This design was run with modified .lib files in place of the original ASAP7 PDK's. Gate delays, capacitances and power were changed (see the excerpt below), so these are not the results of the original ASAP7. The PDK's .lef, .gds and wire RC files are unchanged.

==> config.mk <==
export PLATFORM = asap7
export DESIGN_NAME = riscv_ifetch
export DESIGN_NICKNAME = d
export VERILOG_FILES = /design/src/rtl/riscv_ifetch_pkg.sv /design/src/rtl/riscv_ifetch_fifo.sv /design/src/rtl/riscv_ifetch.sv
export SDC_FILE = /design/constraint.sdc
export NUM_CORES = 1
export LEC_CHECK = 0
export BUFFER_PORTS_ARGS = -buffer_cell BUFx2_ASAP7_75t_R
export CAP_MARGIN = 0
export CORE_MARGIN = 1
export CORE_UTILIZATION = 47
export CORNER = TC
export CTS_BUF_LIST = BUFx16f_ASAP7_75t_R
export CTS_CLUSTER_DIAMETER = 40
export DETAILED_ROUTE_END_ITERATION = 10
export PLACE_DENSITY = 0.68
export SETUP_SLACK_MARGIN = 30.0
export SKIP_CTS_REPAIR_TIMING = 1
export SYNTH_ARGS = -nofsm -noshare
export SYNTH_HDL_FRONTEND = slang
export SYNTH_SLANG_ARGS = --single-unit
export TC_NLDM_LIB_FILES = /design/modified/asap7sc7p5t_AO_RVT_TT_nldm_211120.lib /design/modified/asap7sc7p5t_INVBUF_RVT_TT_nldm_220122.lib /design/modified/asap7sc7p5t_OA_RVT_TT_nldm_211120.lib /design/modified/asap7sc7p5t_SIMPLE_RVT_TT_nldm_211120.lib /design/modified/asap7sc7p5t_SEQ_RVT_TT_nldm_220123.lib
==> constraint.sdc <==
# times in ps, capacitances in fF
create_clock -name clk -period 896 [get_ports clk]
set_clock_uncertainty 10 [all_clocks]
set_input_delay 89.6 -clock clk [delete_from_list [all_inputs] [get_ports clk]]
set_output_delay 89.6 -clock clk [all_outputs]
set_load 0.5 [all_outputs]
==> src/rtl/riscv_ifetch_pkg.sv <==
// Shared fetch-stage types: FSM state encoding and the canonical NOP word.
// Optional misaligned-redirect support is selected by RISCV_IFETCH_MISALIGN_EN.
package riscv_ifetch_pkg;

   typedef enum logic [1:0] {
      BOOT  = 2'd0,
      FETCH = 2'd1,
      HALT  = 2'd2
   } ifetch_state_t;

   localparam logic [31:0] INST_NOP = 32'h0000_0013;

endpackage

==> src/rtl/riscv_ifetch_fifo.sv <==
// Prefetch FIFO of {pc, inst}, DEPTH entries; head visible the cycle after push.
// Push is refused only when full without a simultaneous pop; flush empties it.
module riscv_ifetch_fifo #(
   parameter  int XLEN  = 32,
   parameter  int DEPTH = 4,
   localparam int AW    = $clog2(DEPTH),
   localparam int CW    = $clog2(DEPTH + 1)
) (
   input  logic            clk,
   input  logic            x_reset,
   input  logic            push,
   input  logic [XLEN-1:0] push_pc,
   input  logic [31:0]     push_inst,
   input  logic            pop,
   input  logic            flush,
   output logic [CW-1:0]   count,
   output logic [XLEN-1:0] rd_pc,
   output logic [31:0]     rd_inst
);

   logic [XLEN-1:0] pc_mem   [DEPTH];
   logic [31:0]     inst_mem [DEPTH];
   logic [AW-1:0]   wr_ptr;
   logic [AW-1:0]   rd_ptr;
   logic            do_push;
   logic            do_pop;

   assign do_pop  = pop && (count != '0);
   assign do_push = push && ((count != CW'(DEPTH)) || do_pop);

   always_ff @(posedge clk or negedge x_reset) begin
      if (!x_reset) begin
         wr_ptr <= '0;
         rd_ptr <= '0;
         count  <= '0;
      end else if (flush) begin
         wr_ptr <= '0;
         rd_ptr <= '0;
         count  <= '0;
      end else begin
         if (do_push) wr_ptr <= wr_ptr + 1'b1;
         if (do_pop)  rd_ptr <= rd_ptr + 1'b1;
         count <= count + CW'(do_push) - CW'(do_pop);
      end
   end

   // Storage needs no reset: entries are only observed through count.
   always_ff @(posedge clk) begin
      if (do_push && !flush) begin
         pc_mem[wr_ptr]   <= push_pc;
         inst_mem[wr_ptr] <= push_inst;
      end
   end

   assign rd_pc   = pc_mem[rd_ptr];
   assign rd_inst = inst_mem[rd_ptr];

endmodule

==> src/rtl/riscv_ifetch.sv <==
// Instruction-fetch front end: pipelined imem requests, in-order responses, prefetch FIFO.
// Optional macro RISCV_IFETCH_MISALIGN_EN adds inst_misalign and a HALT state.
module riscv_ifetch
   import riscv_ifetch_pkg::*;
#(
   parameter int              XLEN     = 32,
   parameter int              DEPTH    = 4,
   parameter logic [XLEN-1:0] RESET_PC = '0
) (
   input  logic            clk,
   input  logic            x_reset,
   input  logic            redirect_valid,
   input  logic [XLEN-1:0] redirect_pc,
   output logic            imem_req_valid,
   input  logic            imem_req_ready,
   output logic [XLEN-1:0] imem_req_addr,
   input  logic            imem_rsp_valid,
   input  logic [31:0]     imem_rsp_data,
   output logic            inst_valid,
   input  logic            inst_ready,
   output logic [31:0]     inst_data,
   output logic [XLEN-1:0] inst_pc,
   output logic [XLEN-1:0] inst_pc_plus4
`ifdef RISCV_IFETCH_MISALIGN_EN
   ,
   output logic            inst_misalign
`endif
);

   localparam int CW = $clog2(DEPTH + 1);
   localparam int SW = CW + 2;

   ifetch_state_t   state;
   logic [XLEN-1:0] fetch_pc;
   logic [XLEN-1:0] resp_pc;
   logic [XLEN-1:0] redir_pc;
   logic [CW-1:0]   inflight;
   logic [CW-1:0]   drop_cnt;
   logic [CW-1:0]   fifo_count;
   logic [SW-1:0]   credit_used;
   logic [XLEN-1:0] fifo_pc;
   logic [31:0]     fifo_inst;
   logic            req_fire;
   logic            rsp_keep;
   logic            rsp_drop;
   logic            fifo_pop;

`ifdef RISCV_IFETCH_MISALIGN_EN
   logic            misalign;
   logic [XLEN-1:0] halt_pc;
   assign misalign = (redirect_pc[1:0] != 2'b00);
   assign redir_pc = redirect_pc;
`else
   assign redir_pc = redirect_pc & ~XLEN'(3);
`endif

   // Every slot is either in the FIFO, awaited, or owed to a flushed request.
   assign credit_used    = SW'(fifo_count) + SW'(inflight) + SW'(drop_cnt);
   assign imem_req_valid = (state == FETCH) && (credit_used < SW'(DEPTH)) && !redirect_valid;
   assign imem_req_addr  = fetch_pc;
   assign req_fire       = imem_req_valid && imem_req_ready;
   assign rsp_keep       = imem_rsp_valid && (drop_cnt == '0) && !redirect_valid;
   assign rsp_drop       = imem_rsp_valid && (drop_cnt != '0);
   assign fifo_pop       = inst_ready && (state != HALT);

   always_ff @(posedge clk or negedge x_reset) begin
      if (!x_reset) begin
         state    <= BOOT;
         fetch_pc <= RESET_PC;
         resp_pc  <= RESET_PC;
         inflight <= '0;
         drop_cnt <= '0;
`ifdef RISCV_IFETCH_MISALIGN_EN
         halt_pc  <= '0;
`endif
      end else if (redirect_valid) begin
         fetch_pc <= redir_pc;
         resp_pc  <= redir_pc;
         inflight <= '0;
         drop_cnt <= drop_cnt + inflight - CW'(imem_rsp_valid);
`ifdef RISCV_IFETCH_MISALIGN_EN
         halt_pc  <= redirect_pc;
         state    <= misalign ? HALT : FETCH;
`else
         state    <= FETCH;
`endif
      end else begin
         if (state == BOOT) state <= FETCH;
         if (req_fire) fetch_pc <= fetch_pc + XLEN'(4);
         if (rsp_keep) resp_pc <= resp_pc + XLEN'(4);
         if (rsp_drop) drop_cnt <= drop_cnt - 1'b1;
         inflight <= inflight + CW'(req_fire) - CW'(rsp_keep);
      end
   end

   riscv_ifetch_fifo #(
      .XLEN  (XLEN),
      .DEPTH (DEPTH)
   ) u_fifo (
      .clk       (clk),
      .x_reset   (x_reset),
      .push      (rsp_keep),
      .push_pc   (resp_pc),
      .push_inst (imem_rsp_data),
      .pop       (fifo_pop),
      .flush     (redirect_valid),
      .count     (fifo_count),
      .rd_pc     (fifo_pc),
      .rd_inst   (fifo_inst)
   );

   always_comb begin
      inst_valid = (fifo_count != '0);
      inst_data  = inst_valid ? fifo_inst : '0;
      inst_pc    = inst_valid ? fifo_pc : '0;
`ifdef RISCV_IFETCH_MISALIGN_EN
      inst_misalign = 1'b0;
      if (state == HALT) begin
         inst_valid    = 1'b1;
         inst_data     = '0;
         inst_pc       = halt_pc;
         inst_misalign = 1'b1;
      end
`endif
      inst_pc_plus4 = inst_valid ? (inst_pc + XLEN'(4)) : '0;
   end

endmodule

==> asap7_excerpts/config.mk <==
# From asap7/config.mk (excerpt)
# A value set with ?= is a default, which the design's own settings replace.
export DONT_USE_CELLS          = *x1p*_ASAP7* *xp*_ASAP7*
export DONT_USE_CELLS          += SDF* ICG*
export PLACE_DENSITY ?= 0.60
export MIN_ROUTING_LAYER       ?= M2
export MIN_CLK_ROUTING_LAYER   ?= M4
export MAX_ROUTING_LAYER       ?= M7
==> asap7_excerpts/tech.lef <==
# From asap7/lef/asap7_tech_1x_201209.lef (excerpt)
LAYER M1
  TYPE ROUTING ;
  DIRECTION VERTICAL ;
  PITCH 0.036 ;
  WIDTH 0.018 ;
END M1
LAYER M2
  TYPE ROUTING ;
  DIRECTION HORIZONTAL ;
  WIDTH 0.018 ;
  PITCH 0.045 0.036 ;
END M2
LAYER M3
  TYPE ROUTING ;
  DIRECTION VERTICAL ;
  PITCH 0.036 ;
  WIDTH 0.018 ;
END M3
LAYER M4
  TYPE ROUTING ;
  DIRECTION HORIZONTAL ;
  PITCH 0.048 ;
  WIDTH 0.024 ;
END M4
LAYER M5
  TYPE ROUTING ;
  DIRECTION VERTICAL ;
  PITCH 0.048 ;
  WIDTH 0.024 ;
END M5
LAYER M6
  TYPE ROUTING ;
  DIRECTION HORIZONTAL ;
  PITCH 0.064 ;
  WIDTH 0.032 ;
END M6
LAYER M7
  TYPE ROUTING ;
  DIRECTION VERTICAL ;
  PITCH 0.064 ;
  WIDTH 0.032 ;
  TYPE ROUTING ;
  DIRECTION VERTICAL ;
END M7
# From asap7/lef/asap7sc7p5t_28_R_1x_220121a.lef (excerpt)
SITE asap7sc7p5t
  CLASS CORE ;
  SIZE 0.054 BY 0.270 ;
END asap7sc7p5t
==> asap7_excerpts/setRC.tcl <==
# From asap7/setRC.tcl (excerpt)
# kohm/um and fF/um, for estimates until the routed wires are extracted.
set_layer_rc -layer M2 -resistance 4.62311E-02 -capacitance 1.84542E-01
set_layer_rc -layer M3 -resistance 3.63251E-02 -capacitance 1.53955E-01
set_layer_rc -layer M4 -resistance 2.03083E-02 -capacitance 1.89434E-01
set_layer_rc -layer M5 -resistance 1.93005E-02 -capacitance 1.71593E-01
set_layer_rc -layer M6 -resistance 1.18619E-02 -capacitance 1.76146E-01
set_layer_rc -layer M7 -resistance 1.25311E-02 -capacitance 1.47030E-01
set_wire_rc -signal -resistance 3.23151E-02 -capacitance 1.73323E-01
set_wire_rc -clock -resistance 5.13971E-02 -capacitance 1.44549E-01
==> asap7_excerpts/modified/cells.lib <==
/* modified .lib (not the original values) */
/* An excerpt, not the whole library; the values are the modified ones that the flow read. It holds,
   for a selection of cell families, the type with the most instances after synthesis (run 1). Some
   cells of the worst setup path after layout (run 1) are included. Delay tables are given for some
   arcs of that path, cut to the rows and columns near its slews and loads. Of an arc's conditions,
   only those that set its delay on the path are kept. Further tables are examples, with their first
   few index points only. All files have the units and conditions of the first. Other cells,
   attributes and tables are omitted. */
/* /design/modified/asap7sc7p5t_AO_RVT_TT_nldm_211120.lib (modified) */
library (asap7sc7p5t_AO_RVT_TT_nldm_211120) {
  delay_model : table_lookup;
  capacitive_load_unit (1,ff);
  leakage_power_unit : "1pW";
  time_unit : "1ps";
  voltage_unit : "1V";
  nom_voltage : 0.7;
  lu_table_template (delay_template_7x7_x1) {
    variable_1 : input_net_transition;
    variable_2 : total_output_net_capacitance;
  }
  cell (AO21x1_ASAP7_75t_R) {
    area : 0.08748;
    leakage_power () {
      value : 57.0265;
    }
    pin (Y) {
      direction : output;
      function : "(A1 * A2) + (B)";
      max_capacitance : 46.08;
    }
    pin (A1) {
      direction : input;
      capacitance : 0.522663;
      rise_capacitance : 0.522663;
      fall_capacitance : 0.51463;
    }
    pin (A2) {
      direction : input;
      capacitance : 0.535819;
      rise_capacitance : 0.535819;
      fall_capacitance : 0.535433;
    }
    pin (B) {
      direction : input;
      capacitance : 0.536493;
      rise_capacitance : 0.530639;
      fall_capacitance : 0.536493;
    }
  }
  cell (AO22x2_ASAP7_75t_R) {
    area : 0.1458;
    pin (Y) {
      direction : output;
      function : "(A1 * A2) + (B1 * B2)";
      max_capacitance : 92.16;
      timing () {
        related_pin : "A2";
        timing_sense : positive_unate;
        timing_type : combinational;
        when : "(A1 * !B1 * B2)";
        cell_rise (delay_template_7x7_x1) {
          index_1 ("10, 20");
          index_2 ("1.44, 2.88");
          values ( \
            "18.3487, 21.2897", \
            "20.9061, 23.8395" \
          );
        }
      }
    }
    pin (A1) {
      direction : input;
      capacitance : 0.479582;
      rise_capacitance : 0.479582;
      fall_capacitance : 0.478599;
    }
    pin (A2) {
      direction : input;
      capacitance : 0.525157;
      rise_capacitance : 0.518989;
      fall_capacitance : 0.525157;
    }
    pin (B1) {
      direction : input;
      capacitance : 0.513342;
      rise_capacitance : 0.513342;
      fall_capacitance : 0.505479;
    }
    pin (B2) {
      direction : input;
      capacitance : 0.549798;
      rise_capacitance : 0.549769;
      fall_capacitance : 0.549798;
    }
  }
}
/* /design/modified/asap7sc7p5t_INVBUF_RVT_TT_nldm_220122.lib (modified) */
library (asap7sc7p5t_INVBUF_RVT_TT_nldm_211120) {
  lu_table_template (delay_template_7x7_x1) {
    variable_1 : input_net_transition;
    variable_2 : total_output_net_capacitance;
  }
  cell (BUFx2_ASAP7_75t_R) {
    area : 0.0729;
    leakage_power () {
      value : 54.5704;
    }
    pin (Y) {
      direction : output;
      function : "A";
      max_capacitance : 92.16;
      timing () {
        related_pin : "A";
        timing_sense : positive_unate;
        timing_type : combinational;
        cell_rise (delay_template_7x7_x1) {
          index_1 ("5, 10, 20");
          index_2 ("1.44, 2.88");
          values ( \
            "12.3402, 14.7562", \
            "13.6355, 16.0008", \
            "15.9895, 18.3708" \
          );
        }
      }
    }
    pin (A) {
      direction : input;
      capacitance : 0.710591;
      rise_capacitance : 0.710591;
      fall_capacitance : 0.710526;
    }
  }
  cell (INVx1_ASAP7_75t_R) {
    area : 0.04374;
    leakage_power () {
      value : 37.3459;
    }
    pin (Y) {
      direction : output;
      function : "!A";
      max_capacitance : 46.08;
    }
    pin (A) {
      direction : input;
      capacitance : 0.700519;
      rise_capacitance : 0.700519;
      fall_capacitance : 0.700201;
    }
  }
  cell (INVx6_ASAP7_75t_R) {
    area : 0.11664;
    pin (Y) {
      direction : output;
      function : "!A";
      max_capacitance : 368.64;
      timing () {
        related_pin : "A";
        timing_sense : negative_unate;
        timing_type : combinational;
        cell_rise (delay_template_7x7_x1) {
          index_1 ("40, 80, 160");
          index_2 ("46.08, 92.16, 184.32");
          values ( \
            "49.3236, 80.881, 144.146", \
            "64.8187, 96.5971, 159.783", \
            "89.1119, 127.948, 191.498" \
          );
        }
      }
    }
    pin (A) {
      direction : input;
      capacitance : 3.93516;
      rise_capacitance : 3.93516;
      fall_capacitance : 3.934;
    }
  }
}
/* /design/modified/asap7sc7p5t_OA_RVT_TT_nldm_211120.lib (modified) */
library (asap7sc7p5t_OA_RVT_TT_nldm_211120) {
  lu_table_template (delay_template_7x7_x1) {
    variable_1 : input_net_transition;
    variable_2 : total_output_net_capacitance;
  }
  cell (OA211x2_ASAP7_75t_R) {
    area : 0.11664;
    leakage_power () {
      value : 58.625;
    }
    pin (Y) {
      direction : output;
      function : "(A1 * B * C) + (A2 * B * C)";
      max_capacitance : 92.16;
      timing () {
        related_pin : "B";
        timing_sense : positive_unate;
        timing_type : combinational;
        when : "(A1 * !A2 * C)";
        cell_rise (delay_template_7x7_x1) {
          index_1 ("80, 160");
          index_2 ("1.44, 2.88");
          values ( \
            "44.0227, 48.5059", \
            "53.8005, 58.4857" \
          );
        }
      }
    }
    pin (A1) {
      direction : input;
      capacitance : 0.551544;
      rise_capacitance : 0.545929;
      fall_capacitance : 0.551544;
    }
    pin (A2) {
      direction : input;
      capacitance : 0.584106;
      rise_capacitance : 0.583816;
      fall_capacitance : 0.584106;
    }
    pin (B) {
      direction : input;
      capacitance : 0.445008;
      rise_capacitance : 0.445008;
      fall_capacitance : 0.43793;
    }
    pin (C) {
      direction : input;
      capacitance : 0.457033;
      rise_capacitance : 0.457033;
      fall_capacitance : 0.447317;
    }
  }
}
/* /design/modified/asap7sc7p5t_SIMPLE_RVT_TT_nldm_211120.lib (modified) */
library (asap7sc7p5t_SIMPLE_RVT_TT_nldm_211120) {
  lu_table_template (delay_template_7x7_x1) {
    variable_1 : input_net_transition;
    variable_2 : total_output_net_capacitance;
  }
  power_lut_template (power_template_7x7_x1) {
    variable_1 : input_transition_time;
    variable_2 : total_output_net_capacitance;
  }
  cell (AND2x2_ASAP7_75t_R) {
    area : 0.08748;
    leakage_power () {
      value : 107.846;
    }
    pin (Y) {
      direction : output;
      function : "(A * B)";
      max_capacitance : 92.16;
      internal_power () {
        related_pin : "B";
        rise_power (power_template_7x7_x1) {
          index_1 ("5, 10, 20");
          index_2 ("1.44, 2.88, 5.76");
          values ( \
            "0.196109, 0.204987, 0.214078", \
            "0.192321, 0.201102, 0.210401", \
            "0.185498, 0.190594, 0.198704" \
          );
        }
      }
    }
    pin (A) {
      direction : input;
      capacitance : 0.483326;
      rise_capacitance : 0.483326;
      fall_capacitance : 0.470103;
    }
    pin (B) {
      direction : input;
      capacitance : 0.526322;
      rise_capacitance : 0.526025;
      fall_capacitance : 0.526322;
    }
  }
  cell (AND4x1_ASAP7_75t_R) {
    area : 0.10206;
    pin (Y) {
      direction : output;
      function : "(A * B * C * D)";
      max_capacitance : 46.08;
      timing () {
        related_pin : "D";
        timing_sense : positive_unate;
        timing_type : combinational;
        cell_rise (delay_template_7x7_x1) {
          index_1 ("5, 10, 20, 40, 80, 160");
          index_2 ("1.44, 2.88, 5.76, 11.52");
          values ( \
            "43.1987, 52.1413, 67.8621, 97.4606", \
            "44.3608, 53.2965, 69.022, 98.6198", \
            "46.347, 55.2767, 70.9924, 100.614", \
            "49.7463, 58.7072, 74.4584, 104.093", \
            "54.853, 64.0206, 80.0266, 109.87", \
            "62.4549, 71.8807, 88.0717, 118.094" \
          );
        }
      }
    }
    pin (A) {
      direction : input;
      capacitance : 0.59462;
      rise_capacitance : 0.593463;
      fall_capacitance : 0.59462;
    }
    pin (B) {
      direction : input;
      capacitance : 0.552521;
      rise_capacitance : 0.552521;
      fall_capacitance : 0.541169;
    }
    pin (C) {
      direction : input;
      capacitance : 0.549304;
      rise_capacitance : 0.549304;
      fall_capacitance : 0.53609;
    }
    pin (D) {
      direction : input;
      capacitance : 0.567779;
      rise_capacitance : 0.567779;
      fall_capacitance : 0.554802;
    }
  }
  cell (FAx1_ASAP7_75t_R) {
    area : 0.20412;
    leakage_power () {
      value : 76.388;
    }
    pin (CON) {
      direction : output;
      function : "(!A * !B) + (!A * !CI) + (!B * !CI)";
      max_capacitance : 46.08;
      timing () {
        related_pin : "A";
        timing_sense : negative_unate;
        timing_type : combinational;
        cell_rise (delay_template_7x7_x1) {
          index_1 ("5, 10, 20");
          index_2 ("0.72, 1.44");
          values ( \
            "22.1494, 28.6468", \
            "23.9944, 30.5538", \
            "27.2957, 33.8469" \
          );
        }
      }
    }
    pin (SN) {
      direction : output;
      function : "(A * B * !CI) + (A * !B * CI) + (!A * B * CI) + (!A * !B * !CI)";
      max_capacitance : 46.08;
    }
    pin (A) {
      direction : input;
      capacitance : 2.32024;
      rise_capacitance : 2.31558;
      fall_capacitance : 2.32024;
    }
    pin (B) {
      direction : input;
      capacitance : 2.53582;
      rise_capacitance : 2.53474;
      fall_capacitance : 2.53582;
    }
    pin (CI) {
      direction : input;
      capacitance : 1.89796;
      rise_capacitance : 1.89522;
      fall_capacitance : 1.89796;
    }
  }
  cell (NAND2x1_ASAP7_75t_R) {
    area : 0.08748;
    leakage_power () {
      value : 48.3548;
    }
    pin (Y) {
      direction : output;
      function : "(!A) + (!B)";
      max_capacitance : 46.08;
      timing () {
        related_pin : "A";
        timing_sense : negative_unate;
        timing_type : combinational;
        cell_rise (delay_template_7x7_x1) {
          index_1 ("5, 10");
          index_2 ("0.72, 1.44");
          values ( \
            "11.9337, 15.3425", \
            "13.9064, 17.4271" \
          );
        }
      }
      internal_power () {
        related_pin : "B";
        rise_power (power_template_7x7_x1) {
          index_1 ("5, 10");
          index_2 ("0.72, 1.44");
          values ( \
            "0.252064, 0.26209", \
            "0.242147, 0.250003" \
          );
        }
      }
    }
    pin (A) {
      direction : input;
      capacitance : 0.960478;
      rise_capacitance : 0.960478;
      fall_capacitance : 0.925352;
    }
    pin (B) {
      direction : input;
      capacitance : 0.960621;
      rise_capacitance : 0.959178;
      fall_capacitance : 0.960621;
    }
  }
  cell (NOR2x1_ASAP7_75t_R) {
    area : 0.08748;
    leakage_power () {
      value : 45.1345;
    }
    pin (Y) {
      direction : output;
      function : "(!A * !B)";
      max_capacitance : 46.08;
      timing () {
        related_pin : "A";
        timing_sense : negative_unate;
        timing_type : combinational;
        cell_rise (delay_template_7x7_x1) {
          index_1 ("5, 10, 20");
          index_2 ("0.72, 1.44, 2.88");
          values ( \
            "8.54645, 11.13, 16.2197", \
            "9.93105, 12.535, 17.6512", \
            "12.1294, 15.0269, 20.1705" \
          );
        }
      }
    }
    pin (A) {
      direction : input;
      capacitance : 1.09148;
      rise_capacitance : 1.05048;
      fall_capacitance : 1.09148;
    }
    pin (B) {
      direction : input;
      capacitance : 1.10873;
      rise_capacitance : 1.10873;
      fall_capacitance : 1.10603;
    }
  }
  cell (OR3x1_ASAP7_75t_R) {
    area : 0.08748;
    leakage_power () {
      value : 42.4782;
    }
    pin (Y) {
      direction : output;
      function : "(A) + (B) + (C)";
      max_capacitance : 46.08;
      timing () {
        related_pin : "A";
        timing_sense : positive_unate;
        timing_type : combinational;
        cell_rise (delay_template_7x7_x1) {
          index_1 ("5, 10");
          index_2 ("0.72, 1.44");
          values ( \
            "12.1073, 14.8921", \
            "13.6322, 16.4118" \
          );
        }
      }
    }
    pin (A) {
      direction : input;
      capacitance : 0.792622;
      rise_capacitance : 0.792622;
      fall_capacitance : 0.789812;
    }
    pin (B) {
      direction : input;
      capacitance : 0.741103;
      rise_capacitance : 0.725936;
      fall_capacitance : 0.741103;
    }
    pin (C) {
      direction : input;
      capacitance : 0.741486;
      rise_capacitance : 0.724904;
      fall_capacitance : 0.741486;
    }
  }
  cell (TIEHIx1_ASAP7_75t_R) {
    area : 0.04374;
    leakage_power () {
      value : 0.63132;
    }
    pin (H) {
      direction : output;
      function : "1";
    }
  }
  cell (XNOR2x2_ASAP7_75t_R) {
    area : 0.16038;
    leakage_power () {
      value : 101.711;
    }
    pin (Y) {
      direction : output;
      function : "(A * B) + (!A * !B)";
      max_capacitance : 92.16;
    }
    pin (A) {
      direction : input;
      capacitance : 0.894843;
      rise_capacitance : 0.890922;
      fall_capacitance : 0.894843;
    }
    pin (B) {
      direction : input;
      capacitance : 0.86512;
      rise_capacitance : 0.86512;
      fall_capacitance : 0.768908;
    }
  }
  cell (XOR2x1_ASAP7_75t_R) {
    area : 0.17496;
    pin (Y) {
      direction : output;
      function : "(A * !B) + (!A * B)";
      max_capacitance : 46.08;
      timing () {
        related_pin : "B";
        timing_sense : positive_unate;
        timing_type : combinational;
        when : "!A";
        cell_rise (delay_template_7x7_x1) {
          index_1 ("20, 40, 80");
          index_2 ("0.72, 1.44, 2.88");
          values ( \
            "24.0811, 27.2495, 33.3893", \
            "28.6321, 31.8004, 37.8939", \
            "34.9074, 38.1459, 44.3143" \
          );
        }
      }
    }
    pin (A) {
      direction : input;
      capacitance : 1.39748;
      rise_capacitance : 1.39748;
      fall_capacitance : 1.38256;
    }
    pin (B) {
      direction : input;
      capacitance : 1.40077;
      rise_capacitance : 1.40077;
      fall_capacitance : 1.36234;
    }
  }
}
/* /design/modified/asap7sc7p5t_SEQ_RVT_TT_nldm_220123.lib (modified) */
library (asap7sc7p5t_SEQ_RVT_TT_nldm_220123) {
  lu_table_template (delay_template_7x7) {
    variable_1 : input_net_transition;
    variable_2 : total_output_net_capacitance;
  }
  power_lut_template (passive_power_template_7x1) {
    variable_1 : input_transition_time;
  }
  cell (DFFASRHQNx1_ASAP7_75t_R) {
    area : 0.37908;
    pin (QN) {
      direction : output;
      function : "IQN";
      max_capacitance : 46.08;
      timing () {
        related_pin : "CLK";
        timing_sense : non_unate;
        timing_type : rising_edge;
        cell_fall (delay_template_7x7) {
          index_1 ("10, 20, 40");
          index_2 ("2.88, 5.76");
          values ( \
            "62.7403, 74.9608", \
            "65.7986, 78.0213", \
            "70.9562, 83.1826" \
          );
        }
      }
    }
    pin (CLK) {
      direction : input;
      capacitance : 0.439754;
      rise_capacitance : 0.439754;
      fall_capacitance : 0.438041;
    }
    pin (D) {
      direction : input;
      capacitance : 0.533595;
      rise_capacitance : 0.533595;
      fall_capacitance : 0.530817;
    }
    pin (RESETN) {
      direction : input;
      capacitance : 0.7028;
      rise_capacitance : 0.7028;
      fall_capacitance : 0.700458;
    }
    pin (SETN) {
      direction : input;
      capacitance : 1.02548;
      rise_capacitance : 1.02338;
      fall_capacitance : 1.02548;
    }
    ff (IQN,IQNN) {
      clear : "!SETN";
      clocked_on : "CLK";
      next_state : "!D";
      preset : "!RESETN";
    }
  }
  cell (DFFHQNx1_ASAP7_75t_R) {
    area : 0.2916;
    leakage_power () {
      value : 87.3001;
    }
    pin (QN) {
      direction : output;
      function : "IQN";
      max_capacitance : 46.08;
    }
    pin (CLK) {
      direction : input;
      capacitance : 0.450999;
      rise_capacitance : 0.450744;
      fall_capacitance : 0.450999;
      internal_power () {
        when : "(!D * !QN)";
        fall_power (passive_power_template_7x1) {
          index_1 ("5, 10, 20");
          values ( \
            "0.625482, 0.621741, 0.615312" \
          );
        }
      }
    }
    pin (D) {
      direction : input;
      capacitance : 0.530881;
      rise_capacitance : 0.530881;
      fall_capacitance : 0.527921;
    }
    ff (IQN,IQNN) {
      clocked_on : "CLK";
      next_state : "!D";
    }
  }
}
(results with the modified .lib)
### The excerpt's cells in the synthesized netlist (run 1)

Cells by type:

| library cell | count | area of all instances (sq um) |
|---|---|---|
| DFFHQNx1 | 248 | 72.317 |
| AND2x2 | 216 | 18.896 |
| NAND2x1 | 192 | 16.796 |
| AO21x1 | 185 | 16.184 |
| INVx1 | 161 | 7.042 |
| BUFx2 | 120 | 8.748 |
| OA211x2 | 112 | 13.064 |
| NOR2x1 | 86 | 7.523 |
| DFFASRHQNx1 | 74 | 28.052 |
| XNOR2x2 | 49 | 7.859 |
| OR3x1 | 37 | 3.237 |
| AND4x1 | 12 | 1.225 |
| FAx1 | 3 | 0.612 |
| XOR2x1 | 2 | 0.350 |
| AO22x2 | 1 | 0.146 |
| INVx6 | 1 | 0.117 |
| TIEHIx1 | 1 | 0.044 |
| types not in the excerpt (27) | 355 | 40.984 |
| total | 1855 | 243.194 |

### Slew, load and delay along the final worst setup path (run 1)

Loads are pin plus wire capacitance. Wire resistance can move a delay away from a plain table lookup.

| start of the path | value |
|---|---|
| path kind | reg-to-output |
| clock arrival at the launching flip-flop | 53.8 ps |

Arcs:

| library cell | timing arc | edges | wire delay to the input (ps) | input transition (ps) | fanout | load (fF) | arc delay (ps) | arrival at the output (ps) |
|---|---|---|---|---|---|---|---|---|
| DFFASRHQNx1 | CLK->QN | rise->fall | 0.0 | 13.7 | 5 | 5.51 | 74.7 | 128.5 |
| AND3x2 | C->Y | fall->fall | 0.3 | 51.7 | 8 | 15.18 | 69.2 | 198.0 |
| INVx6 | A->Y | fall->rise | 2.6 | 77.6 | 71 | 63.47 | 60.3 | 260.9 |
| OA211x2 | B->Y | rise->rise | 19.1 | 136.2 | 1 | 0.56 | 48.1 | 328.1 |
| AO22x2 | A2->Y | rise->rise | 0.0 | 16.9 | 2 | 1.60 | 20.4 | 348.6 |
| AND4x1 | D->Y | rise->rise | 0.1 | 10.2 | 9 | 7.69 | 78.0 | 426.6 |
| AND4x2 | C->Y | rise->rise | 2.0 | 98.4 | 6 | 5.60 | 78.8 | 507.4 |
| AND4x1 | D->Y | rise->rise | 1.5 | 48.3 | 1 | 1.56 | 51.5 | 560.5 |
| XOR2x1 | B->Y | rise->rise | 0.1 | 28.9 | 1 | 0.88 | 26.8 | 587.4 |
| BUFx2 | A->Y | rise->rise | 0.1 | 18.7 | 1 | 0.68 | 14.4 | 601.9 |

| end of the path | value |
|---|---|
| arrival time | 602.0 ps |
| data required time | 796.4 ps |
| slack | 194.4 ps |

(results with the modified .lib)
==> run metrics, run 1 <==
Crit Path Class=register to output port; Total GRT Usage=9.96%; Psw=599 uW; Root Buffer=BUFx16f; Async S/R FF share, synth=23.0%; RSZ-0062 raised after global routing=false; CTS Buf Count=16; Via density=7.44; switch share=34.9%; HPWL Detailed=3420 um; Cells after Synth=1855; TNS Setup=0 ps; Die X=24.7 um; starting density of the core=47.8%; Tmin final=702 ps; clock power share=16.0%; xor and xnor area share after synthesis=4.69%; # diodes=0; worst skew pair latency=55 ps; largest family of logic cells by synthesized area=simple AND/OR/NAND/NOR gates; largest net degree at the start of global routing=124; CP top delay family=simple AND/OR/NAND/NOR gates; power per cell area=6490 nW/um^2; Die Y=24.7 um; H-tree Lvls=1; max cap viols=0; Detail Route Antenna Nets=0; post-synthesis sequential area ratio=41.3%; Reg power frac=39.7%; final WL=5180 um; status=completed; vias in the first global route=15100; Max stage delay on crit path=79 ps; Placement Rows=83; crit share post-route=78.3%; fmax=1430 MHz; Leakage Power=0.110 uW; Post-synth top flop=DFFHQNx1; Final Slew Violations=0; critical path required time=796 ps; P&R area growth vs syn=8.65%; worst hold slack=34.1 ps; share of cells above drive strength 1=38.6%; worst relative slew slack=21.4%; post-synthesis adder-cell area fraction=0.360%; placer congestion estimate=0.549; Unique masters post-synth=44; Vias=16400; Int Pwr=1120 uW; # port buffers=191; CP Cell Sequence=AND3x2 -> INVx6 -> OA211x2 -> AO22x2 -> AND4x1 -> AND4x2 -> AND4x1 -> XOR2x1 -> BUFx2; grt ovf=0; Avg Inst Size Synth=0.131 sq um; Worst Tran Pin Value=252 ps; DRC violations left=0; Crit Path Max Fanout=71; Finish-stage setup viols=0; die area=612 sq um; first-pass GRT wire length=7960 um; most frequent cells in the layout=DFFHQNx1, AND2x2, NAND2x1; Routed wire per std cell=2.34 um; Yosys reg bits=322; worst-case clock buffer depth=3; # IOs=200; initial DRC count=329; core area=508 sq um; post-synthesis simple-gate area fraction=23.4%; placement-stage cell area=257 sq um; Max stage delay cell, worst path=AND4x2; worst vdd ir=2.76 mV; clock sinks=322; Tightest Hold Check Type=register to register; Worst-path clk slew=16 ps; warning count from the yosys run=1; count of final hold-check violations=0; Bufs and invs on worst path=2; post-synthesis compound-gate area fraction=23.2%; TritonRoute pass-1 iters=4; Final Net Count=2105; Setup WS pre-CTS=248 ps; Final Power=1720 uW; most used cell, CP=AND4x1; power share of the combinational group=44.2%; commonest non-fill, non-tap cell in the layout=DFFHQNx1; fin area=264 sq um; synthesized area=243 sq um; CP Capture Type=output port; worst path arrival time=602 ps; Worst Setup Start Kind=register; clock tree from TritonCTS=done; Worst Setup Slack, final=194 ps
## per-stage QoR
step | util [%] | std cells
2_1_floorplan | - | 1934
3_3_place_gp | 50.7 | 2180
3_5_place_dp | 50.7 | 2180
4_1_cts | 52.0 | 2208
5_1_grt | 52.0 | 2208
6_report | 52.0 | 2208
## synthesized netlist by cell type (5+ instances only)
cell type    count  share of area, %
AND2x2         216               7.8
AND3x1          31               1.1
AND4x1          12              0.50
AO211x2         12               1.2
AO21x1         185               6.7
AOI21x1         78               3.7
BUFx2          120               3.6
BUFx3            6              0.22
DFFASRHQNx1     74                12
DFFHQNx1       248                30
INVx1          161               2.9
NAND2x1        192               6.9
NAND3x1          5              0.33
NOR2x1          86               3.1
OA211x2        112               5.4
OA21x2         100               4.2
OA222x2          5              0.36
OAI21x1         22               1.1
OR2x2           26              0.94
OR3x1           37               1.3
OR4x1           15              0.63
OR5x1           10              0.48
XNOR2x2         49               3.2
XOR2x2          20               1.3
## power groups by stage
stage               registers [uW]  logic, uW  clock network [uW]
detailed placement             695        762                   0
CTS                            683        764                 277
global placement               694        757                   0
floorplan                      686        593                   0
global route                   687        801                 289
finish                         681        759                 275
## worst register-to-register path, stage by stage, from the launching register on
cell	delay, ps
DFFASRHQNx1	73
AND3x2	84
INVx6	58
AND3x1	92
INVx1	20
OAI21x1	18
NAND2x1	27
FAx1	32
XNOR2x2	35
XNOR2x2	31
AND2x2	25
## metal layers
layer,up-vias,wire length (um),track usage [%]
M5,0,111,1.62
M4,123,514,2.81
M3,819,2350,19.1
M1,6389,-,-
M7,-,0,0
M2,9099,2200,25.3
M6,0,0,0
## logic make-up (layout without fill, tap and decap cells)
group | count (synthesis) | count (layout)
and+or+nand+nor | 635 | 635
AOI/OAI and AO/OA | 526 | 526
DFF | 322 | 322
buffers and inverters | 294 | 402
xor gates and xnor gates | 71 | 71
adders and majority gates | 5 | 5
other | 2 | 81
## cell type report
class	count	area (sq um)
clock buffers	17	5.45
clock inverters	11	1.33
fillers	2641	244
inverters	164	7.29
multi-input cells	1237	126
flip-flops and latches	322	100
well taps	166	4.84
tie cells	81	3.54
repair buffers	210	15.8
## path summary, 6_finish.rpt
kind	start	endpoint	slack [ps]	cells after the start
setup reg to reg	u_fifo.count[0]	u_fifo.count[2]	375	10
hold / removal	u_fifo.pc_mem[0][4]	u_fifo.pc_mem[0][4]	34	1
setup / recovery	u_fifo.count[0]	inst_pc_plus4[31]	194	9
max in group asynchronous	x_reset	u_fifo.rd_ptr[1]	749	1
min in group asynchronous	x_reset	imem_req_addr[14]	60	1
hold reg to reg	u_fifo.pc_mem[0][4]	u_fifo.pc_mem[0][4]	34	1
## sequential cells by signal, indices dropped and copies added (netlist names)
register and flops:
inflight 3, state 1, drop_cnt 3, u_fifo.count 3, u_fifo.rd_ptr 2, imem_req_addr 30, u_fifo.wr_ptr 2, resp_pc 30
u_fifo.inst_mem 128, u_fifo.pc_mem 120
Power figures use the tool's default switching activity.
==> inputs of run 2 (changes only) <==
- clock period: 896 -> 687 ps (I/O delays scaled with it)
(results with the modified .lib)
==> run 2 against run 1 <==
Non-clock buffer count did not move; worst hold slack got worse by 15 ps; cell count unchanged; utilization about the same; worst setup slack worse by 140 ps; routed wire length up 0.91%; power increased by 31%; critical path depth unchanged; critical endpoint unchanged; final area about the same; critical path type unchanged; first-iteration DRC count increased by 14%.
==> run metrics, run 2 (synthesis gave the netlist of run 1 again) <==
status=completed (unchanged); P&R area growth vs syn=8.65% (about the same); Reg power frac=39.8% (was 39.7%); max cap viols=0 (unchanged); TritonRoute pass-1 iters=4 (unchanged); Finish-stage setup viols=0 (unchanged); Crit Path Class=register to output port (unchanged); Worst Tran Pin Value=253 ps (was 252 ps); crit share post-route=92.5%; Final Power=2240 uW (was 1720 uW); Int Pwr=1460 uW (was 1120 uW); worst skew pair latency=54 ps (was 55 ps); Final Slew Violations=0 (unchanged); M2 usage=25.9% (was 25.3%); GR Layer Usage M4=2.33% (was 2.81%); busiest grt layer=M2 (unchanged); fmax=1570 MHz; power share of the combinational group=44.5% (was 44.2%); Worst Setup Slack, final=51.5 ps (was 194 ps); Setup WS pre-CTS=113 ps (was 248 ps); Psw=781 uW (was 599 uW); Total GRT Usage=10.0% (was 9.96%); Top reg by flops=u_fifo.inst_mem (unchanged); grt M3 use=19.0% (was 19.1%); clock tree from TritonCTS=done (unchanged); CTS Buf Count=16 (unchanged); starting density of the core=47.8% (unchanged); clock power share=15.8% (was 16.0%); core area=508 sq um (unchanged); HPWL Detailed=3500 um (was 3420 um); CP Capture Type=output port (unchanged); # port buffers=191 (unchanged); initial DRC count=376 (was 329); placer congestion estimate=0.555 (was 0.549); largest net degree at the start of global routing=147 (was 124); Root Buffer=BUFx16f (unchanged); max FFs per register=128 (unchanged); largest registers=u_fifo.inst_mem (128), u_fifo.pc_mem (120) (unchanged); count of final hold-check violations=0 (unchanged); Placement Rows=83 (unchanged); Tightest Hold Check Type=primary input to register (was register to register); Tmin final=636 ps; Worst-path clk slew=17 ps (was 16 ps); die area=612 sq um (unchanged); TNS Setup=0 ps (unchanged); share of cells above drive strength 1=38.5% (was 38.6%); power per cell area=8480 nW/um^2 (was 6490 nW/um^2); critical path required time=608 ps (was 796 ps); # diodes=0 (unchanged); grt ovf=0 (unchanged); switch share=34.9% (about the same); worst-case clock buffer depth=3 (unchanged); # IOs=200 (unchanged); worst relative slew slack=20.8% (was 21.4%); Worst Setup Start Kind=register (unchanged); Die Y=24.7 um (unchanged); worst vdd ir=3.53 mV (was 2.76 mV); RSZ-0062 raised after global routing=false (unchanged); first-pass GRT wire length=7990 um (was 7960 um); most frequent cells in the layout=DFFHQNx1, AND2x2, NAND2x1 (unchanged); Vias=16600 (was 16400); Die X=24.7 um (unchanged); Final Net Count=2105 (unchanged); H-tree Lvls=1 (unchanged); Routed wire per std cell=2.37 um (was 2.34 um); clock sinks=322 (unchanged); filler instances=2619 (was 2641); Via density=7.50 (was 7.44); Leakage Power=0.110 uW (about the same); Detail Route Antenna Nets=0 (unchanged); vias in the first global route=15000 (was 15100); commonest non-fill, non-tap cell in the layout=DFFHQNx1 (unchanged); DRC violations left=0 (unchanged); worst path arrival time=557 ps (was 602 ps); Crit Path Max Fanout=146 (was 71); final WL=5220 um (was 5180 um)
run 2: routing by layer:
metal | wire length (um) | part of all wire (%)
M3 | 2380 | 46
M6 | 0 | 0
M5 | 114 | 2.2
M7 | 0 | 0
M4 | 468 | 9.0
M2 | 2260 | 43
run 2: path summary, 6_finish.rpt:
check	to	depth (start not counted)	from	slack (ps)
min in group asynchronous	imem_req_addr[15]	1	x_reset	34
worst max register to register	u_fifo.count[2]	11	u_fifo.count[0]	177
worst min register to register	u_fifo.pc_mem[2][14]	1	u_fifo.pc_mem[2][14]	34
worst max-delay path	inst_pc_plus4[31]	9	u_fifo.rd_ptr[0]	51
max in group asynchronous	u_fifo.rd_ptr[0]	1	x_reset	563
worst min-delay path	u_fifo.inst_mem[2][2]	2	imem_rsp_data[2]	19
run 2: area by class of cell:
cell class	instances	area, sq um	share of cell area [%]
tie cells	81	3.54	1.34
repair buffers	210	15.9	6.01
multi-input cells	1237	126	47.7
clock inverters	11	0.816	0.309
clock buffers	17	5.45	2.06
flip-flops and latches	322	100	38.0
inverters	164	7.29	2.76
well taps	166	4.84	1.83
run 2: power by group through the flow:
| stage | Combinational, uW | Clock (uW) | Sequential [uW] |
|---|---|---|---|
| after floorplan | 774 | 0 | 894 |
| after global placement | 989 | 0 | 905 |
| after detailed placement | 997 | 0 | 907 |
| after CTS | 1000 | 357 | 891 |
| after global routing | 1050 | 371 | 896 |
| final | 997 | 353 | 891 |
run 2: worst max-delay path, stage by stage (launching register included):
cell         delay [ps]
DFFASRHQNx1          56
BUFx10               34
AND2x4               68
AO211x2              20
AOI22x1              17
AND4x1               81
AND4x2               78
AND4x1               51
XOR2x1               26
BUFx2                14
run 2: through the flow:
step           area, sq um  util (%)  hold slack, ps  std cells
2_1_floorplan          247         -            33.0       1934
3_3_place_gp           258      50.7            34.1       2180
3_5_place_dp           258      50.7            34.5       2180
4_1_cts                264      51.9            13.9       2208
5_1_grt                264      52.0            16.9       2208
6_report               264      52.0            19.2       2208
==> inputs of run 3 (changes only) <==
- PLACE_DENSITY: 0.68 -> default
- PLACE_DENSITY_LB_ADDON: default -> 0.25
(results with the modified .lib)
==> run 3 against run 2 <==
Die area stayed put; count of clock-buffer cells in the layout stayed put; via count is 0.95% lower; sequential cell count stayed put.
==> run metrics, run 3 (synthesis gave the netlist of run 1 again) <==
status=completed (unchanged); min-delay src=redirect_pc[27] (was imem_rsp_data[2]); final WL=5140 um (was 5220 um); Tightest Hold Check Type=primary input to register (unchanged); # IOs=200 (unchanged); Final Net Count=2106 (was 2105); Vias=16400 (was 16600); # port buffers=191 (unchanged); Worst Setup Start Kind=register (unchanged); largest registers=u_fifo.inst_mem (128), u_fifo.pc_mem (120) (unchanged); worst path arrival time=560 ps (was 557 ps); Die Y=24.7 um (unchanged); largest net degree at the start of global routing=154 (was 147); vias in the first global route=14700 (was 15000); core area=508 sq um (unchanged); Setup crit start=u_fifo.rd_ptr[0] (unchanged); most frequent cells in the layout=DFFHQNx1, AND2x2, NAND2x1 (unchanged); Crit Path Class=register to output port (unchanged); placer congestion estimate=0.557 (was 0.555); first-pass GRT wire length=7840 um (was 7990 um); starting density of the core=47.8% (unchanged); Placement Rows=83 (unchanged); critical path required time=608 ps (about the same); clock sinks=322 (unchanged); share of cells above drive strength 1=38.7% (was 38.5%); clock tree from TritonCTS=done (unchanged); max cap viols=0 (unchanged); worst-case clock buffer depth=3 (unchanged); commonest non-fill, non-tap cell in the layout=DFFHQNx1 (unchanged); initial DRC count=311 (was 376); P&R area growth vs syn=8.56% (was 8.65%); Tmin final=638 ps (was 636 ps); worst reg2reg path depth=11 (unchanged); Reg-to-Reg Start=u_fifo.count[0] (unchanged); DRC violations left=0 (unchanged); Routed wire per std cell=2.33 um (was 2.37 um); placed insts=2181 (was 2180); Leakage Power=0.110 uW (about the same); HPWL Detailed=3460 um (was 3500 um); grt ovf=0 (unchanged); Worst-path clk slew=14 ps (was 17 ps); worst vdd ir=3.22 mV (was 3.53 mV); # diodes=0 (unchanged); CTS Buf Count=16 (unchanged); Top reg by flops=u_fifo.inst_mem (unchanged); Die X=24.7 um (unchanged); crit share post-route=92.9% (was 92.5%); H-tree Lvls=1 (unchanged); fin cells=2209 (was 2208); Final Slew Violations=0 (unchanged); CP Capture Type=output port (unchanged); Crit Path Max Fanout=153 (was 146); TritonRoute pass-1 iters=4 (unchanged); worst hold slack=16.9 ps (was 19.2 ps); Worst Tran Pin Value=245 ps (was 253 ps); Via density=7.42 (was 7.50); die area=612 sq um (unchanged); Total GRT Usage=9.85% (was 10.0%); worst relative slew slack=23.3% (was 20.8%); Detail Route Antenna Nets=0 (unchanged); Finish-stage setup viols=0 (unchanged); RSZ-0062 raised after global routing=false (unchanged); count of final hold-check violations=0 (unchanged); max FFs per register=128 (unchanged); fmax=1570 MHz (about the same); hold depth=2 (unchanged); power per cell area=8460 nW/um^2 (was 8480 nW/um^2); Root Buffer=BUFx16f (unchanged); TNS Setup=0 ps (unchanged); worst skew pair latency=55 ps (was 54 ps)
run 3: cell type report:
| cell class | instances | area, sq um |
|---|---|---|
| tie cells | 81 | 3.54 |
| clock buffers | 17 | 5.45 |
| flip-flops and latches | 322 | 100 |
| multi-input cells | 1237 | 126 |
| repair buffers | 211 | 15.8 |
| fillers | 2609 | 244 |
| well taps | 166 | 4.84 |
| clock inverters | 11 | 1.02 |
| inverters | 164 | 7.29 |
run 3: worst paths after layout:
kind                                              to  slack [ps]
worst max-delay path               inst_pc_plus4[31]          49
worst min-delay path                     resp_pc[27]          17
worst max register to register       u_fifo.count[2]         159
worst min register to register  u_fifo.pc_mem[0][14]          34
max in group asynchronous                 resp_pc[9]         565
min in group asynchronous          imem_req_addr[14]          39
run 3: stage by stage:
stage          instance area (sq um)  setup slack (ps)  util (%)  power [uW]
3_5_place_dp                     258               112      50.7        1900
3_3_place_gp                     258               114      50.7        1890
4_1_cts                          264              50.1      51.9        2240
2_1_floorplan                    247               236         -        1670
6_report                         264              48.7      51.9        2230
5_1_grt                          264              35.3      51.9        2310
run 3: power breakdown:
part,switching [uW],total [uW],internal [uW]
Clock,200,353,153
Sequential,93.1,890,797
Combinational,484,989,506
run 3: worst max-delay path, cell delays in order (launching register included):
cell and delay, ps:
DFFASRHQNx1 57, BUFx10 28, AND2x2 73, AO211x2 24, AOI22x1 18, AND4x1 81, AND4x2 78, AND4x1 51
XOR2x1 26, BUFx2 14
run 3: per-layer routing:
metal  wire (um)  track usage [%]  part of all wire, %  vias to the layer above
M1             -                -                    -                     6392
M2          2190             25.5                   43                     9000
M3          2300             18.4                   45                      874
M4           510             2.53                  9.9                      126
M5           138             1.96                  2.7                        2
M6             0                0                    0                        0
M7             0                0                    0                        -
